Note: the PDK is modified. The flow below ran on ASAP7 with modified .lib files, in which the cells' delays, pin capacitances and power were randomly rescaled. The results are therefore not those of the original ASAP7. The other PDK files (.lef, .gds, wire RC) are unchanged.

--- src/rtl/wb_arbiter.sv ---
// Writeback arbiter: per-source one-entry buffers, fixed priority load > FPU > ALU, registered RF write port.
// Optional starvation guard enabled by defining WB_STARVE_GUARD_EN (uses STARVE_LIMIT).
module wb_arbiter #(
    parameter int unsigned NSRC         = 3,
    parameter int unsigned STARVE_LIMIT = 8
) (
    input  logic                 clk,
    input  logic                 rst,
    input  logic [NSRC-1:0]      src_valid,
    output logic [NSRC-1:0]      src_ready,
    input  logic [5*NSRC-1:0]    src_rd,
    input  logic [NSRC-1:0]      src_f,
    input  logic [32*NSRC-1:0]   src_data,
    output logic                 wb_we,
    output logic [4:0]           wb_rd,
    output logic                 wb_f,
    output logic [31:0]          wb_data,
    output logic                 wb_busy
);

    logic [NSRC-1:0] buf_valid_q, buf_valid_d;
    logic [4:0]      buf_rd_q   [NSRC];
    logic [4:0]      buf_rd_d   [NSRC];
    logic            buf_f_q    [NSRC];
    logic            buf_f_d    [NSRC];
    logic [31:0]     buf_data_q [NSRC];
    logic [31:0]     buf_data_d [NSRC];

    logic            wb_we_q, wb_we_d;
    logic [4:0]      wb_rd_q, wb_rd_d;
    logic            wb_f_q, wb_f_d;
    logic [31:0]     wb_data_q, wb_data_d;

    logic [NSRC-1:0] grant;
    logic [NSRC-1:0] accept;
    logic            found;

`ifdef WB_STARVE_GUARD_EN
    logic [3:0]      wait_q [NSRC];
    logic [3:0]      wait_d [NSRC];
`endif

    // Starved buffers (if the guard is built in) preempt plain fixed priority.
    always_comb begin
        grant = '0;
        found = 1'b0;
`ifdef WB_STARVE_GUARD_EN
        for (int unsigned i = 0; i < NSRC; i++) begin
            if (!found && buf_valid_q[i] && (wait_q[i] >= 4'(STARVE_LIMIT))) begin
                grant[i] = 1'b1;
                found    = 1'b1;
            end
        end
`endif
        for (int unsigned i = 0; i < NSRC; i++) begin
            if (!found && buf_valid_q[i]) begin
                grant[i] = 1'b1;
                found    = 1'b1;
            end
        end
    end

    assign src_ready = ~buf_valid_q | grant;
    assign accept    = src_valid & src_ready;

    always_comb begin
        buf_valid_d = buf_valid_q;
        wb_we_d     = 1'b0;
        wb_rd_d     = wb_rd_q;
        wb_f_d      = wb_f_q;
        wb_data_d   = wb_data_q;
        for (int unsigned i = 0; i < NSRC; i++) begin
            buf_rd_d[i]   = buf_rd_q[i];
            buf_f_d[i]    = buf_f_q[i];
            buf_data_d[i] = buf_data_q[i];
`ifdef WB_STARVE_GUARD_EN
            wait_d[i]     = wait_q[i];
            if (grant[i])
                wait_d[i] = '0;
            else if (buf_valid_q[i] && (wait_q[i] != 4'hF))
                wait_d[i] = wait_q[i] + 4'd1;
`endif
            // Integer x0 results are consumed but never occupy the buffer.
            if (accept[i]) begin
                buf_valid_d[i] = src_f[i] | (|src_rd[5*i +: 5]);
                buf_rd_d[i]    = src_rd[5*i +: 5];
                buf_f_d[i]     = src_f[i];
                buf_data_d[i]  = src_data[32*i +: 32];
            end else if (grant[i]) begin
                buf_valid_d[i] = 1'b0;
            end
            if (grant[i]) begin
                wb_we_d   = 1'b1;
                wb_rd_d   = buf_rd_q[i];
                wb_f_d    = buf_f_q[i];
                wb_data_d = buf_data_q[i];
            end
        end
    end

    always_ff @(posedge clk) begin
        if (rst) begin
            buf_valid_q <= '0;
            wb_we_q     <= 1'b0;
            wb_rd_q     <= '0;
            wb_f_q      <= 1'b0;
            wb_data_q   <= '0;
            for (int unsigned i = 0; i < NSRC; i++) begin
                buf_rd_q[i]   <= '0;
                buf_f_q[i]    <= 1'b0;
                buf_data_q[i] <= '0;
`ifdef WB_STARVE_GUARD_EN
                wait_q[i]     <= '0;
`endif
            end
        end else begin
            buf_valid_q <= buf_valid_d;
            wb_we_q     <= wb_we_d;
            wb_rd_q     <= wb_rd_d;
            wb_f_q      <= wb_f_d;
            wb_data_q   <= wb_data_d;
            for (int unsigned i = 0; i < NSRC; i++) begin
                buf_rd_q[i]   <= buf_rd_d[i];
                buf_f_q[i]    <= buf_f_d[i];
                buf_data_q[i] <= buf_data_d[i];
`ifdef WB_STARVE_GUARD_EN
                wait_q[i]     <= wait_d[i];
`endif
            end
        end
    end

    assign wb_we   = wb_we_q;
    assign wb_rd   = wb_rd_q;
    assign wb_f    = wb_f_q;
    assign wb_data = wb_data_q;
    assign wb_busy = |buf_valid_q;

endmodule

--- config.mk ---
export PLATFORM = asap7
export DESIGN_NAME = wb_arbiter
export DESIGN_NICKNAME = d
export VERILOG_FILES = /design/src/rtl/wb_arbiter.sv
export SDC_FILE = /design/constraint.sdc
export NUM_CORES = 1
export LEC_CHECK = 0
export BC_NLDM_LIB_FILES = /design/modified/asap7sc7p5t_AO_RVT_FF_nldm_211120.lib /design/modified/asap7sc7p5t_INVBUF_RVT_FF_nldm_220122.lib /design/modified/asap7sc7p5t_OA_RVT_FF_nldm_211120.lib /design/modified/asap7sc7p5t_SIMPLE_RVT_FF_nldm_211120.lib /design/modified/asap7sc7p5t_SEQ_RVT_FF_nldm_220123.lib
export BUFFER_PORTS_ARGS = -buffer_cell BUFx4_ASAP7_75t_R
export CELL_PAD_IN_SITES_DETAIL_PLACEMENT = 1
export CELL_PAD_IN_SITES_GLOBAL_PLACEMENT = 1
export CORE_MARGIN = 1.5
export CORE_UTILIZATION = 47
export CORNER = BC
export CTS_CLUSTER_SIZE = 25
export DETAILED_ROUTE_END_ITERATION = 6
export GPL_TIMING_DRIVEN = 0
export PLACE_DENSITY = 0.91
export SLEW_MARGIN = 15
export SYNTH_ARGS = -nofsm -noshare
export SYNTH_HDL_FRONTEND = slang
export SYNTH_SLANG_ARGS = --single-unit
--- constraint.sdc ---
# times in ps, capacitances in fF
create_clock -name clk -period 440 [get_ports clk]
set_input_delay 66 -clock clk [delete_from_list [all_inputs] [get_ports clk]]
set_output_delay 66 -clock clk [all_outputs]
set_load 2 [all_outputs]
--- asap7_excerpts/config.mk ---
# Excerpt of asap7/config.mk
# The design's config.mk overrides what is set with ?=.
export DONT_USE_CELLS          = *x1p*_ASAP7* *xp*_ASAP7*
export DONT_USE_CELLS          += SDF* ICG*
export IO_PLACER_H             ?= M4
export IO_PLACER_V             ?= M5
export PLACE_DENSITY ?= 0.60
export MIN_ROUTING_LAYER       ?= M2
export MIN_CLK_ROUTING_LAYER   ?= M4
export MAX_ROUTING_LAYER       ?= M7
--- asap7_excerpts/tech.lef ---
# Excerpt of asap7/lef/asap7_tech_1x_201209.lef
LAYER M2
  TYPE ROUTING ;
  DIRECTION HORIZONTAL ;
  WIDTH 0.018 ;
  PITCH 0.045 0.036 ;
END M2
LAYER M3
  TYPE ROUTING ;
  DIRECTION VERTICAL ;
  PITCH 0.036 ;
  WIDTH 0.018 ;
END M3
LAYER M4
  TYPE ROUTING ;
  DIRECTION HORIZONTAL ;
  PITCH 0.048 ;
  WIDTH 0.024 ;
END M4
LAYER M5
  TYPE ROUTING ;
  DIRECTION VERTICAL ;
  PITCH 0.048 ;
  WIDTH 0.024 ;
END M5
LAYER M6
  TYPE ROUTING ;
  DIRECTION HORIZONTAL ;
  PITCH 0.064 ;
  WIDTH 0.032 ;
END M6
LAYER M7
  TYPE ROUTING ;
  DIRECTION VERTICAL ;
  PITCH 0.064 ;
  WIDTH 0.032 ;
  TYPE ROUTING ;
  DIRECTION VERTICAL ;
END M7
# Excerpt of asap7/lef/asap7sc7p5t_28_R_1x_220121a.lef
SITE asap7sc7p5t
  CLASS CORE ;
  SIZE 0.054 BY 0.270 ;
END asap7sc7p5t
--- asap7_excerpts/setRC.tcl ---
# Excerpt of asap7/setRC.tcl
# Resistance in kohm and capacitance in fF, per um of wire. Final timing uses extracted values instead.
set_layer_rc -layer M2 -resistance 4.62311E-02 -capacitance 1.84542E-01
set_layer_rc -layer M3 -resistance 3.63251E-02 -capacitance 1.53955E-01
set_layer_rc -layer M4 -resistance 2.03083E-02 -capacitance 1.89434E-01
set_layer_rc -layer M5 -resistance 1.93005E-02 -capacitance 1.71593E-01
set_layer_rc -layer M6 -resistance 1.18619E-02 -capacitance 1.76146E-01
set_layer_rc -layer M7 -resistance 1.25311E-02 -capacitance 1.47030E-01
set_wire_rc -signal -resistance 3.23151E-02 -capacitance 1.73323E-01
set_wire_rc -clock -resistance 5.13971E-02 -capacitance 1.44549E-01
--- asap7_excerpts/modified/cells.lib ---
/* modified .lib: these are not the original PDK's values */
/* An excerpt, not the whole library; the values are the modified ones that the flow read. Cells:
   for some kinds of gate, the type with the most total area after synthesis of the first run. It
   also covers part of the worst setup path after synthesis of the first run. Delay tables are given
   for some arcs of that path, cut to the rows and columns near its slews and loads. Of an arc's
   conditions, only those that set its delay on the path are kept. The other tables are samples, cut
   to their first index points. All files have the units and conditions of the first. Other cells,
   attributes and tables are omitted. */
/* /design/modified/asap7sc7p5t_AO_RVT_FF_nldm_211120.lib (modified) */
library (asap7sc7p5t_AO_RVT_FF_nldm_211120) {
  delay_model : table_lookup;
  capacitive_load_unit (1,ff);
  leakage_power_unit : "1pW";
  time_unit : "1ps";
  voltage_unit : "1V";
  nom_voltage : 0.77;
  lu_table_template (delay_template_7x7_x1) {
    variable_1 : input_net_transition;
    variable_2 : total_output_net_capacitance;
  }
  cell (AO22x1_ASAP7_75t_R) {
    area : 0.13122;
    leakage_power () {
      value : 61.8147;
    }
    pin (Y) {
      direction : output;
      function : "(A1 * A2) + (B1 * B2)";
      timing () {
        related_pin : "A1";
        timing_sense : positive_unate;
        timing_type : combinational;
        cell_rise (delay_template_7x7_x1) {
          index_1 ("5, 10, 20");
          index_2 ("0.72, 1.44, 2.88");
          values ( \
            "16.2622, 18.8626, 23.3498", \
            "17.2698, 19.8668, 24.3539", \
            "19.1737, 21.783, 26.2765" \
          );
        }
      }
    }
    pin (A1) {
      direction : input;
      capacitance : 0.369458;
    }
    pin (A2) {
      direction : input;
      capacitance : 0.401473;
    }
    pin (B1) {
      direction : input;
      capacitance : 0.391143;
    }
    pin (B2) {
      direction : input;
      capacitance : 0.414855;
    }
  }
}
/* /design/modified/asap7sc7p5t_INVBUF_RVT_FF_nldm_220122.lib (modified) */
library (asap7sc7p5t_INVBUF_RVT_FF_nldm_211120) {
  lu_table_template (delay_template_7x7_x1) {
    variable_1 : input_net_transition;
    variable_2 : total_output_net_capacitance;
  }
  cell (BUFx2_ASAP7_75t_R) {
    area : 0.0729;
    leakage_power () {
      value : 62.6246;
    }
    pin (Y) {
      direction : output;
      function : "A";
      timing () {
        related_pin : "A";
        timing_sense : positive_unate;
        timing_type : combinational;
        cell_rise (delay_template_7x7_x1) {
          index_1 ("5, 10, 20, 40");
          index_2 ("5.76, 11.52");
          values ( \
            "16.7448, 23.496", \
            "18.0834, 24.8334", \
            "20.4393, 27.1883", \
            "23.7429, 30.5563" \
          );
        }
      }
    }
    pin (A) {
      direction : input;
      capacitance : 0.478945;
    }
  }
  cell (INVx1_ASAP7_75t_R) {
    area : 0.04374;
    leakage_power () {
      value : 24.7883;
    }
    pin (Y) {
      direction : output;
      function : "!A";
      timing () {
        related_pin : "A";
        timing_sense : negative_unate;
        timing_type : combinational;
        cell_rise (delay_template_7x7_x1) {
          index_1 ("5, 10");
          index_2 ("1.44, 2.88");
          values ( \
            "5.47127, 8.42272", \
            "6.75476, 9.69291" \
          );
        }
      }
    }
    pin (A) {
      direction : input;
      capacitance : 0.471764;
    }
  }
}
/* /design/modified/asap7sc7p5t_OA_RVT_FF_nldm_211120.lib (modified) */
library (asap7sc7p5t_OA_RVT_FF_nldm_211120) {
  lu_table_template (delay_template_7x7_x1) {
    variable_1 : input_net_transition;
    variable_2 : total_output_net_capacitance;
  }
  power_lut_template (power_template_7x7_x1) {
    variable_1 : input_transition_time;
    variable_2 : total_output_net_capacitance;
  }
  cell (OA211x2_ASAP7_75t_R) {
    area : 0.11664;
    leakage_power () {
      value : 127.449;
    }
    pin (Y) {
      direction : output;
      function : "(A1 * B * C) + (A2 * B * C)";
      timing () {
        related_pin : "C";
        timing_sense : positive_unate;
        timing_type : combinational;
        when : "(A1 * A2 * B)";
        cell_fall (delay_template_7x7_x1) {
          index_1 ("5, 10");
          index_2 ("1.44, 2.88, 5.76");
          values ( \
            "33.6582, 37.2596, 42.9815", \
            "35.5515, 39.1695, 44.9072" \
          );
        }
      }
      internal_power () {
        related_pin : "C";
        when : "(!A1 * A2 * B)";
        rise_power (power_template_7x7_x1) {
          index_1 ("5, 10");
          index_2 ("1.44, 2.88");
          values ( \
            "0.336201, 0.34499", \
            "0.333083, 0.341574" \
          );
        }
      }
    }
    pin (A1) {
      direction : input;
      capacitance : 0.508696;
    }
    pin (A2) {
      direction : input;
      capacitance : 0.536194;
    }
    pin (B) {
      direction : input;
      capacitance : 0.410796;
    }
    pin (C) {
      direction : input;
      capacitance : 0.420425;
    }
  }
}
/* /design/modified/asap7sc7p5t_SIMPLE_RVT_FF_nldm_211120.lib (modified) */
library (asap7sc7p5t_SIMPLE_RVT_FF_nldm_250407) {
  lu_table_template (delay_template_7x7) {
    variable_1 : input_net_transition;
    variable_2 : total_output_net_capacitance;
  }
  power_lut_template (power_template_7x7) {
    variable_1 : input_transition_time;
    variable_2 : total_output_net_capacitance;
  }
  cell (AND2x2_ASAP7_75t_R) {
    area : 0.08748;
    cell_leakage_power : 71.2838;
    leakage_power () {
      value : 71.2838;
    }
    pin (Y) {
      direction : output;
      function : "(A * B)";
      timing () {
        related_pin : "A";
        timing_sense : positive_unate;
        timing_type : combinational;
        cell_rise (delay_template_7x7) {
          index_1 ("5, 10, 20");
          index_2 ("1.44, 2.88, 5.76");
          values ( \
            "13.3404, 15.6247, 19.5651", \
            "14.2309, 16.513, 20.4482", \
            "15.82, 18.1142, 22.061" \
          );
        }
      }
    }
    pin (A) {
      direction : input;
      capacitance : 0.520285;
    }
    pin (B) {
      direction : input;
      capacitance : 0.53085;
    }
  }
  cell (NAND2x1_ASAP7_75t_R) {
    area : 0.08748;
    cell_leakage_power : 98.5808;
    leakage_power () {
      value : 98.5808;
    }
    pin (Y) {
      direction : output;
      function : "(!A) + (!B)";
      timing () {
        related_pin : "A";
        timing_sense : negative_unate;
        timing_type : combinational;
        cell_fall (delay_template_7x7) {
          index_1 ("20, 40");
          index_2 ("0.72, 1.44");
          values ( \
            "7.4024, 9.26567", \
            "8.67588, 11.0496" \
          );
        }
      }
      internal_power () {
        related_pin : "B";
        rise_power (power_template_7x7) {
          index_1 ("5, 10");
          index_2 ("0.72, 1.44, 2.88");
          values ( \
            "0.220143, 0.240688, 0.259485", \
            "0.200784, 0.218608, 0.23934" \
          );
        }
      }
    }
    pin (A) {
      direction : input;
      capacitance : 0.971082;
    }
    pin (B) {
      direction : input;
      capacitance : 0.972495;
    }
  }
  cell (NOR2x1_ASAP7_75t_R) {
    area : 0.08748;
    cell_leakage_power : 33.4872;
    leakage_power () {
      value : 33.4872;
    }
    pin (Y) {
      direction : output;
      function : "(!A * !B)";
      timing () {
        related_pin : "A";
        timing_sense : negative_unate;
        timing_type : combinational;
        cell_rise (delay_template_7x7) {
          index_1 ("5, 10");
          index_2 ("0.72, 1.44");
          values ( \
            "6.0407, 7.72253", \
            "7.12574, 8.86125" \
          );
        }
      }
    }
    pin (A) {
      direction : input;
      capacitance : 0.99139;
    }
    pin (B) {
      direction : input;
      capacitance : 1.00481;
    }
  }
  cell (OR3x1_ASAP7_75t_R) {
    area : 0.08748;
    cell_leakage_power : 70.6225;
    leakage_power () {
      value : 70.6225;
    }
    pin (Y) {
      direction : output;
      function : "(A) + (B) + (C)";
      timing () {
        related_pin : "A";
        timing_sense : positive_unate;
        timing_type : combinational;
        cell_rise (delay_template_7x7) {
          index_1 ("5, 10, 20");
          index_2 ("0.72, 1.44");
          values ( \
            "8.38785, 10.1355", \
            "9.56945, 11.3193", \
            "11.1834, 12.9585" \
          );
        }
      }
    }
    pin (A) {
      direction : input;
      capacitance : 0.464123;
    }
    pin (B) {
      direction : input;
      capacitance : 0.435363;
    }
    pin (C) {
      direction : input;
      capacitance : 0.45885;
    }
  }
  cell (TIEHIx1_ASAP7_75t_R) {
    area : 0.04374;
    cell_leakage_power : 0.795658;
    leakage_power () {
      value : 0.795658;
    }
    pin (H) {
      direction : output;
      function : "1";
    }
  }
}
/* /design/modified/asap7sc7p5t_SEQ_RVT_FF_nldm_220123.lib (modified) */
library (asap7sc7p5t_SEQ_RVT_FF_nldm_220123) {
  lu_table_template (delay_template_7x7) {
    variable_1 : input_net_transition;
    variable_2 : total_output_net_capacitance;
  }
  power_lut_template (passive_power_template_7x1) {
    variable_1 : input_transition_time;
  }
  cell (DFFHQNx1_ASAP7_75t_R) {
    area : 0.2916;
    leakage_power () {
      value : 150.698;
    }
    pin (QN) {
      direction : output;
      function : "IQN";
      timing () {
        related_pin : "CLK";
        timing_sense : non_unate;
        timing_type : rising_edge;
        cell_rise (delay_template_7x7) {
          index_1 ("5, 10, 20");
          index_2 ("0.72, 1.44, 2.88");
          values ( \
            "30.0419, 33.0067, 37.8543", \
            "31.4417, 34.3712, 39.2243", \
            "33.7236, 36.6902, 41.5369" \
          );
        }
      }
    }
    pin (CLK) {
      direction : input;
      capacitance : 0.52201;
      internal_power () {
        when : "(!D * !QN)";
        fall_power (passive_power_template_7x1) {
          index_1 ("5, 10, 20");
          values ( \
            "0.992716, 0.984703, 0.977571" \
          );
        }
      }
    }
    pin (D) {
      direction : input;
      capacitance : 0.62135;
    }
    ff (IQN,IQNN) {
      clocked_on : "CLK";
      next_state : "!D";
    }
  }
}
(results with the modified .lib)
Cells and area after synthesis of the first run, for the excerpt's cell types

Instances and area:

| cell             | number | total area (µm²) |
|---|---|---|
| DFFHQNx1         | 156    | 45.490 |
| OA211x2          | 114    | 13.297 |
| NAND2x1          | 118    | 10.323 |
| AO22x1           | 37     | 4.855 |
| BUFx2            | 59     | 4.301 |
| OR3x1            | 40     | 3.499 |
| INVx1            | 43     | 1.881 |
| AND2x2           | 3      | 0.262 |
| NOR2x1           | 1      | 0.087 |
| TIEHIx1          | 1      | 0.044 |
| other types (13) | 133    | 13.968 |
| total            | 705    | 98.007 |

Worst setup path after synthesis of the first run, arc by arc

Ideal clock, no wire load.

Path type: input port to flip-flop
Arrival at the input port: 66.0 ps

Arc by arc:

| cell    | timing arc | edges      | slew at the input (ps) | fanout | load capacitance (fF) | cell delay (ps) |
|---|---|---|---|---|---|---|
| INVx1   | A->Y       | fall->rise | 0.0                    | 4      | 1.92                  | 5.2 |
| BUFx2   | A->Y       | rise->rise | 9.5                    | 10     | 7.74                  | 20.3 |
| BUFx2   | A->Y       | rise->rise | 22.4                   | 10     | 9.71                  | 25.5 |
| NAND2x1 | A->Y       | rise->fall | 27.6                   | 1      | 0.41                  | 7.0 |
| OA211x2 | C->Y       | fall->fall | 7.2                    | 1      | 0.62                  | 32.4 |

Data arrival time: 156.4 ps
Data required time: 430.0 ps
Path slack: 273.7 ps

(results with the modified .lib)
==> results.md, run 1 <==
* Chip Width at ~17 um
* Final period utilization at 0.5747
* NetSw at between 300 and 400 uW
* Setup CP Type: register to output pin
* RSZ-0062 raised after global routing: false
* Internal power at approximately 1400 uW
* Syn_area_per_cell at 0.1390 um^2
* Most frequent cell after synthesis: DFFHQNx1
* Crit path max fanout at 10
* CTS tree: done
* Area growth syn-to-layout at 26.51%
* CP most frequent cell: BUFx2
* Final Cell Area at about 120 um^2
* Root buffer cell: BUFx4
* Worst-Margin Slew at between 40 and 50 ps
* XOR/XNOR Fraction of Synth Area at 0
* Pwr per Cell Area at about 14000 nW/um^2
* Share of power burned in registers at 0.482
* Crit path max-delay cell type: DFFHQNx1
* Detailed Routing Iterations Pass 1 at 4
* Adder-Cell Fraction of Synth Area at 0
* Resized cells post-CTS at 0
* Max Fclk at between 3000 and 4000 MHz
* Compound-cell area share of the yosys netlist at 0.2743
* Placer Congestion at roughly 0.57
* Design Power at ~1700 uW
* Clk_skew at around 3.4 ps
* Synth top area cells: DFFHQNx1 (46%), OA211x2 (14%), NAND2x1 (11%), AO22x1 (5.0%), AOI21x1 (4.6%)
* Leak Pwr at 0.07513 uW
* DR WL M3 at 1230 um
* Max IR drop VDD at around 4.5 mV
* Placed inst area at 117.3 um^2
* Yosys warnings at 4
* Layout Nets at 1002
* Drt via density at 7.269
* Clock Path Buffers at 2
* Status: completed
* First-pass GRT wire length at 3921 um
* DP HPWL at 1931 um
* Main combinational cell family by area after synthesis: compound AO/OA/AOI/OAI gates
* Proportion of layout cells with a drive suffix above 1 at 0.5056
* Synth top cells by count: DFFHQNx1 (156), NAND2x1 (118), OA211x2 (114), BUFx2 (59), INVx1 (43)
* Asr flop ratio synth at 0
* Setup violators final at 0
* Fin. Hold Viols at 0
* Top cell type's share of synthesized area at 0.4641
* Via count at ~7300
* Synth Register Bits at around 160
* Post-CTS Setup Bufs at 0
* Critical path required time at between 300 and 400 ps
* Starting DRT DRC Count at ~120
* Die height at 17.44 um
* Setup slack, reg-to-reg at 279 ps
* Core region area at slightly above 200 um^2
* Unique masters post-synth at 23
* Mapped cell area at roughly 100 um^2
* Crit-path max cell delay at between 40 and 50 ps
* WL final at 2593 um
* Number of fill cells in the layout at ~1400
* Fin crit period at ~250 ps
* Routed Antenna Nets at 0
* Vias in the first global route at about 7100
* Diode count at 0
* Syn Nets at a little over 800
* Die ar. at 304.2 um^2
* Wl on M2 at ~960 um
* PortBufs at between 150 and 200
* Cells after Synth at a little over 700
* Maxcap violations at 0
* Starting density of the core at 0.4750
* Hold Path Class: input port to register
* Ys flop type: DFFHQNx1
* Hold-fix buffers at CTS at 0
* Sequential area share after synthesis at 0.4641
* Clock Power Share at 0.361
* Number of remaining DRC errors at 0
* Num CTS Buffers at 17
* Global Route Usage Sum at 0.1038
* Congestion Overflow GR at 0
* Worst-path cell chain: AND2x2 > NAND2x1 > BUFx2 > BUFx2 > BUFx4
* Net Sw Frac at 0.2037
* Avg WL per Cell at around 2.6 um
* Slew margin rel. at 0.8618
* Setup TNS at 0 ps
* Combinational Power Share at 0.158
* Clk pin slew, worst setup/hold paths at 11 ps
* Worst-skew pair later-pin latency at 50 ps
* I/O Pins at 162
* Largest net degree at the start of global routing at 17
* Rows at 53
* Simple-Gate Fraction of Synth Area at 0.1855
* Max H-tree Level at 4
* Critical Path End Type: output pin
* M4 WL at ~270 um
* Fin. max-slew vios at 0
* CP startpoint kind: register
* Top cell type by total area after synthesis: DFFHQNx1
* Crit path arrival time at 187 ps
* CTS Sinks at between 150 and 200
==> layout make-up <==
class | instances | area, um^2 | area share
tie | 1 | 0.04374 | 0.0003528
inverter | 43 | 1.881 | 0.01517
timing repair buffer | 159 | 16.23 | 0.1309
sequential | 156 | 45.49 | 0.3669
clock buffer | 22 | 4.797 | 0.03869
tap | 106 | 3.091 | 0.02493
multi-input combinational | 437 | 45.07 | 0.3635
buffer | 68 | 5.526 | 0.04457
clock inverter | 10 | 1.866 | 0.01505
==> critical path: cells and delay by family (launching register included) <==
kind                   cells  cell delay (ps)
buffers and inverters      3               63
flip-flops                 1               41
AND/OR/NAND/NOR            2               30
==> flip-flops by register name (all words and copies together) (netlist names) <==
name         cells
buf_f_q          3
wb_rd            5
buf_rd_q        15
wb_f             1
wb_we            1
buf_valid_q      3
wb_data         32
buf_data_q      96
==> layer usage <==
layer	GRT usage	part of all wire
M4	0.04199	0.10
M7	0	0
M5	0.03801	0.051
M2	0.2199	0.37
M6	0	0
M3	0.2074	0.47
==> logic make-up after synthesis <==
group,count (synthesis)
compound gates,231
buf+inv,111
flops,156
other cells,1
simple gates,206
==> worst paths after layout <==
check,from,to,depth (start not counted)
worst min-delay path,src_valid[0],buf_valid_q[0],2
worst max register to register,buf_valid_q[2],buf_data_q[0][69],6
worst min register to register,wb_data[23],wb_data[23],2
worst max-delay path,buf_valid_q[0],wb_busy,5
==> power groups by stage <==
stage | Combinational, uW | Sequential, uW | Clock [uW]
2_1_floorplan | 178 | 834 | 0
3_3_place_gp | 265 | 837 | 0
3_5_place_dp | 268 | 838 | 0
4_1_cts | 269 | 819 | 614
5_1_grt | 278 | 820 | 633
6_report | 268 | 819 | 613
==> through the flow <==
| step | util | cells | setup slack (ps) | hold WS (ps) |
|---|---|---|---|---|
| 6_report | 0.6009 | 1002 | 187.1 | 28.68 |
| 3_5_place_dp | 0.5687 | 970 | 241.7 | 40.47 |
| 5_1_grt | 0.6009 | 1002 | 179.4 | 26.38 |
| 3_3_place_gp | 0.5687 | 970 | 242.4 | 40.21 |
| 2_1_floorplan | - | 705 | 273.7 | 39.52 |
| 4_1_cts | 0.6009 | 1002 | 187.2 | 27.77 |
==> cell usage in the layout (no fill, tap or decap), types with 2 or more instances in the layout <==
master,Yosys,routed
AOI21x1,39,39
NAND2x2,2,2
BUFx16f,0,4
BUFx2,59,59
AO22x1,37,37
BUFx6f,4,5
DFFHQNx1,156,156
INVx6,0,2
OR3x1,40,40
OR4x1,3,3
AND2x2,3,3
OA21x2,37,37
NAND2x1,118,118
OR2x2,38,38
BUFx10,0,16
AO21x1,2,2
INVx1,43,43
CKINVDCx8,0,2
INVx3,0,4
BUFx3,3,3
OA211x2,114,114
BUFx4,0,160
No activity file was read; power rests on OpenSTA's default activity.
==> run 2: changes to the inputs <==
--- a/config.mk
+++ b/config.mk
@@ -10,12 +10,12 @@
 export CELL_PAD_IN_SITES_DETAIL_PLACEMENT = 1
 export CELL_PAD_IN_SITES_GLOBAL_PLACEMENT = 1
 export CORE_MARGIN = 1.5
-export CORE_UTILIZATION = 47
+export CORE_UTILIZATION = 39
 export CORNER = BC
 export CTS_CLUSTER_SIZE = 25
 export DETAILED_ROUTE_END_ITERATION = 6
 export GPL_TIMING_DRIVEN = 0
-export PLACE_DENSITY = 0.91
+export PLACE_DENSITY = 0.81
 export SLEW_MARGIN = 15
 export SYNTH_ARGS = -nofsm -noshare
 export SYNTH_HDL_FRONTEND = slang
==> constraint.sdc (replaced) <==
# times in ps, capacitances in fF
create_clock -name clk -period 230 [get_ports clk]
set_input_delay 34.5 -clock clk [delete_from_list [all_inputs] [get_ports clk]]
set_output_delay 34.5 -clock clk [all_outputs]
set_load 2 [all_outputs]
(results with the modified .lib)
==> results.md, run 2 (synthesis gave the netlist of run 1 again) <==
* DP HPWL at 1924 um (-0.34%)
* Vias in the first global route at 6976 (-2.2%)
* Congestion Overflow GR at 0 (unchanged)
* Critical Path End Type: output pin
* RSZ-0062 raised after global routing: false
* CP Capture Point: wb_busy
* Worst Reg-to-Reg Cells at 6 (unchanged)
* Final period utilization at 0.9561
* Crit path max-delay family: buffers and inverters
* Design Power at 3092 uW (+82%)
* Pwr per Cell Area at 25130 nW/um^2 (+83%)
* Max H-tree Level at 4 (unchanged)
* Top reg by flops: buf_data_q
* Crit path max-delay cell type: DFFHQNx1
* Number of fill cells in the layout at 1623 (+13%)
* Worst-Margin Slew at 46.00 ps (+1.788 ps)
* Global Route Usage Sum at 0.08545 (-0.01834)
* Slew margin rel. at 0.8562 (-0.005587)
* Clk pin slew, worst setup/hold paths at 10 ps (about the same)
* Root buffer cell: BUFx4
* Setup slack, reg-to-reg at 72 ps (-208 ps)
* Worst Slack Setup Final at 10.09 ps (-177.0 ps)
* Starting density of the core at 0.3956 (-0.07947)
* Resized cells post-CTS at 0 (unchanged)
* Num CTS Buffers at 17 (unchanged)
* Worst-skew pair later-pin latency at 51 ps (about the same)
* Max Fclk at roughly 4500 MHz
* Diode count at 0 (unchanged)
* Clk_skew at 4.108 ps (+0.7312 ps)
* Reg2reg start: buf_valid_q[0]
* Placer Congestion at 0.5448 (-4.4%)
* CP most frequent cell: BUFx2
* R2r endpoint: buf_data_q[0][75]
* Die ar. at 355.4 um^2 (+17%)
* Critical path required time at 196 ps (-178 ps)
* Most frequent cells in the layout: BUFx4 (161), DFFHQNx1 (156), NAND2x1 (118)
* Fin crit period at between 200 and 250 ps
* Avg WL per Cell at 2.505 um (-3.2%)
* Crit path max fanout at 10 (unchanged)
* Starting DRT DRC Count at 103 (-11%)
* Core region area at 247.8 um^2 (+20%)
* Most common cell after layout, fill and taps aside: BUFx4
* Proportion of layout cells with a drive suffix above 1 at 0.5050 (-0.0005524)
* Detailed Routing Iterations Pass 1 at 4 (unchanged)
* Leak Pwr at 0.07442 uW (-0.94%)
* WL final at 2533 um (-2.3%)
* CTS tree: done
* PortBufs at 159 (unchanged)
* Die height at 18.85 um (+8.1%)
* Max IR drop VDD at 6.865 mV (+52%)
* Max reg flops at 96 (unchanged)
* Maxcap violations at 0 (unchanged)
* Layout Nets at 1003 (+0.10%)
* Worst-path cell chain: AND2x2 > NAND2x1 > BUFx2 > BUFx2 > BUFx4
* CTS Sinks at 156 (unchanged)
* Buf+Inv Stages, Crit Path at 3 (unchanged)
* Setup CP Type: register to output pin
* Crit-path max cell delay at 40 ps (about the same)
* Fin. Hold Viols at 0 (unchanged)
* First-pass GRT wire length at 3825 um (-2.4%)
* Largest net degree at the start of global routing at 17 (unchanged)
* CP startpoint kind: register
* WP depth at 5 (unchanged)
* Fin. max-slew vios at 0 (unchanged)
* Chip Width at 18.85 um (+8.1%)
* Rows at 58 (+9.4%)
* Final hold slack at 6.096 ps (-22.59 ps)
* Setup TNS at 0 ps (unchanged)
* Hold Path Class: input port to register
* Multi-input logic area at 45.07 um^2 (unchanged)
* Area growth syn-to-layout at 25.56%
* Clock Path Buffers at 2 (unchanged)
* Crit path arrival time at 185 ps (about the same)
* Via count at 7083 (-2.8%)
* Sequential cell area at 45.49 um^2 (unchanged)
* I/O Pins at 162 (unchanged)
* Drt via density at 7.006 (-3.6%)
* Setup violators final at 0 (unchanged)
* CP Launch Point: buf_valid_q[0]
* Status: completed
* Routed Antenna Nets at 0 (unchanged)
* Worst slack, placed at 64.16 ps (-177.6 ps)
* Number of remaining DRC errors at 0 (unchanged)
run 2: report_power, final:
part           switching [uW]  internal [uW]
Sequential               45.9           1520
Combinational             182            328
Clock                     408            608
Total                     636           2460
run 2: cell type report:
class	count	area share
inverter	43	0.01528
multi-input combinational	437	0.3662
sequential	156	0.3697
tie	1	0.0003555
clock buffer	20	0.03199
timing repair buffer	160	0.1325
buffer	68	0.04491
tap	116	0.02749
clock inverter	10	0.01161
run 2: worst min-delay path by stage:
stage / slack (ps) / depth (start not counted) / start / end
finish: 6 / 3 / src_valid[1] / buf_valid_q[1]
global route: 3 / 3 / src_valid[1] / buf_valid_q[1]
CTS: 5 / 3 / src_valid[1] / buf_valid_q[1]
detailed placement: 40 / 2 / wb_data[18] / wb_data[18]
global placement: 40 / 2 / wb_data[24] / wb_data[24]
floorplan: 34 / 1 / src_valid[0] / buf_valid_q[0]
run 2: worst register-to-register path, stage by stage (launching register included):
cell,delay (ps)
DFFHQNx1,40
AO21x1,21
BUFx6f,12
NAND2x2,9
BUFx6f,16
BUFx2,21
OA211x2,31
run 2: metrics by stage:
stage            util  instance area (um^2)  cells
2_1_floorplan       -                 98.01    705
4_1_cts        0.4966                 123.1   1011
6_report       0.4966                 123.1   1011
3_3_place_gp   0.4747                 117.6    980
5_1_grt        0.4966                 123.1   1011
3_5_place_dp   0.4747                 117.6    980
run 2: layer usage:
layer / routed length, um / vias up / global-route usage / share of wire
M5: 155 / 2 / 0.03919 / 0.061
M6: 0 / 0 / 0 / 0
M7: 0 / - / 0 / 0
M4: 208 / 107 / 0.02977 / 0.082
M1: - / 2800 / - / -
M3: 1135 / 318 / 0.1603 / 0.45
M2: 1032 / 3856 / 0.1908 / 0.41
run 2: timing repair:
action / in CTS / in global routing
endpoints found under the hold margin: 1 / 0
setup buffers: 0 / 0
hold buffers: 1 / 0
==> run 3: changes to the inputs <==
--- a/config.mk
+++ b/config.mk
@@ -9,6 +9,7 @@
 export BUFFER_PORTS_ARGS = -buffer_cell BUFx4_ASAP7_75t_R
 export CELL_PAD_IN_SITES_DETAIL_PLACEMENT = 1
 export CELL_PAD_IN_SITES_GLOBAL_PLACEMENT = 1
+export CORE_ASPECT_RATIO = 0.6
 export CORE_MARGIN = 1.5
 export CORE_UTILIZATION = 39
 export CORNER = BC
@@ -16,6 +17,7 @@
 export DETAILED_ROUTE_END_ITERATION = 6
 export GPL_TIMING_DRIVEN = 0
 export PLACE_DENSITY = 0.81
+export REMOVE_ABC_BUFFERS = 1
 export SLEW_MARGIN = 15
 export SYNTH_ARGS = -nofsm -noshare
 export SYNTH_HDL_FRONTEND = slang
(results with the modified .lib)
==> results.md, run 3 (synthesis gave the netlist of run 1 again) <==
* Slew margin rel. at 0.5560 (-0.3002)
* Worst-path cell chain: AND2x4 > NAND2x2 > BUFx4
* CTS Sinks at 156 (unchanged)
* M2 GRT Util at 0.2219 (+0.03108)
* Multi-input logic area at 45.96 um^2 (+2.0%)
* Setup violators final at 0 (unchanged)
* Max H-tree Level at 4 (unchanged)
* Sequential cell area at 45.58 um^2 (+0.19%)
* Detailed Routing Iterations Pass 1 at 4 (unchanged)
* First-pass GRT wire length at 3966 um (+3.7%)
* Critical path required time at 196 ps (about the same)
* Starting DRT DRC Count at 134 (+30%)
* PortBufs at 160 (+0.63%)
* Placer Congestion at 0.5198 (-4.6%)
* Clock Path Buffers at 2 (unchanged)
* DR WL M3 at 1106 um (-2.6%)
* I/O Pins at 162 (unchanged)
* Chip Width at 23.47 um (+24%)
* Most frequent cells in the layout: BUFx4 (162), DFFHQNx1 (153), NAND2x1 (119)
* RSZ-0062 raised after global routing: false
* Clk_skew at 4.187 ps (+0.07903 ps)
* Setup CP Type: register to output pin
* Worst-Margin Slew at 142.1 ps (+96.07 ps)
* Critical Path End Type: output pin
* CP startpoint kind: register
* Rows at 45 (-22%)
* Core region area at 248.0 um^2 (about the same)
* Starting density of the core at 0.3952 (about the same)
* Proportion of layout cells with a drive suffix above 1 at 0.4804 (-0.02460)
* Global Route Usage Sum at 0.09137 (+0.005918)
* Hold Path Class: input port to register
* Crit-path max cell delay at 60 ps (+19 ps)
* Number of fill cells in the layout at 1536 (-5.4%)
* Max IR drop VDD at 9.732 mV (+42%)
* Num CTS Buffers at 17 (unchanged)
* Area growth syn-to-layout at 21.41%
* Root buffer cell: BUFx4
* M4 WL at 322 um (+55%)
* Final Cell Area at 119.0 um^2 (-3.3%)
* DP HPWL at 1499 um (-22%)
* Pwr per Cell Area at 26060 nW/um^2 (+3.7%)
* Clk pin slew, worst setup/hold paths at 10 ps (about the same)
* Top reg by flops: buf_data_q
* Number of remaining DRC errors at 0 (unchanged)
* Wl on M2 at 1180 um (+14%)
* Layout Nets at 949 (-5.4%)
* Status: completed
* WL final at 2709 um (+6.9%)
* Fin. max-slew vios at 0 (unchanged)
* Routed Antenna Nets at 0 (unchanged)
* M3 GRT Util at 0.1580 (-0.002324)
* Worst Slack Setup Final at 9.352 ps (-0.7426 ps)
* Die ar. at 358.5 um^2 (+0.88%)
* Most common cell after layout, fill and taps aside: BUFx4
* Final period utilization at 0.9593 (+0.003229)
* Congestion Overflow GR at 0 (unchanged)
* Crit path arrival time at 186 ps (about the same)
* Fin. Hold Viols at 0 (unchanged)
* Max Fclk at 4532 MHz (-0.34%)
* Drt via density at 7.779 (+11%)
* M4 GRT Util at 0.04289 (+0.01312)
* Fin crit period at 220.6 ps (+0.7427 ps)
* Crit path max-delay cell type: DFFHQNx3
* Avg WL per Cell at 2.904 um (+16%)
* Largest net degree at the start of global routing at 63 (+46)
* Vias in the first global route at 6757 (-3.1%)
* Die height at 15.28 um (-19%)
* Worst-skew pair later-pin latency at 52 ps (about the same)
* CTS tree: done
* Via count at 7258 (+2.5%)
* Leak Pwr at 0.07402 uW (-0.54%)
* GRT Max-Usage Layer: M2
* Worst slack, placed at -111.3 ps (-175.5 ps)
* Max reg flops at 96 (unchanged)
* Diode count at 0 (unchanged)
* Placed inst area at 112.1 um^2 (-4.7%)
* Maxcap violations at 0 (unchanged)
* Crit path max fanout at 13 (+3)
==> run 3: path summary, 6_finish.rpt <==
| path | start | endpoint | slack, ps | depth (start not counted) |
|---|---|---|---|---|
| min reg2reg | wb_data[16] | wb_data[16] | 40 | 2 |
| max | buf_valid_q[1] | wb_busy | 9 | 3 |
| min | src_valid[1] | buf_valid_q[1] | 5 | 3 |
| max reg2reg | buf_valid_q[1] | buf_data_q[0][44] | 17 | 3 |
==> run 3: cell type report <==
class,count,area share
flip-flops and latches,156,0.3830
repair buffers,168,0.1494
multi-input cells,443,0.3862
tie cells,1,0.0003676
clock buffers,21,0.03431
well taps,90,0.02206
clock inverters,11,0.008577
inverters,43,0.01605
==> run 3: timing repair <==
item,4_1_cts,5_1_grt
pin swaps,4,0
gates resized for setup,13,0
hold buffers,1,0
cloned,6,0
setup buffers,4,1
setup endpoints to repair,118,1
endpoints found under the hold margin,1,0
==> run 3: power breakdown <==
group,switching (uW),total (uW),internal [uW]
sequential,51.0,1570,1520
clock,407,1030,624
combinational,181,496,315
total,639,3100,2460
==> run 3: per-stage QoR <==
| stage | cells | utilization | hold slack (ps) | total power (uW) | setup TNS (ps) |
|---|---|---|---|---|---|
| 4_1_cts | 932 | 0.4792 | 3.554 | 3108 | 0 |
| 3_5_place_dp | 889 | 0.4520 | 40.33 | 2100 | -10008 |
| 5_1_grt | 933 | 0.4798 | 1.819 | 3164 | 0 |
| 2_1_floorplan | 637 | - | 30.33 | 1912 | -3058 |
| 3_3_place_gp | 887 | 0.4493 | 40.14 | 2108 | -17048 |
| 6_report | 933 | 0.4798 | 5.252 | 3101 | 0 |
==> run 3: critical path: cells and delay by family, from the launching register on <==
family,cells,cell delay (ps)
flip-flops,1,60
AND/OR/NAND/NOR,2,43
buffers and inverters,1,25
==> run 3: per-layer routing <==
| metal | part of all wire | vias to the layer above |
|---|---|---|
| M4 | 0.12 | 100 |
| M7 | 0 | - |
| M2 | 0.44 | 3986 |
| M6 | 0 | 0 |
| M3 | 0.41 | 472 |
| M1 | - | 2700 |
| M5 | 0.037 | 0 |
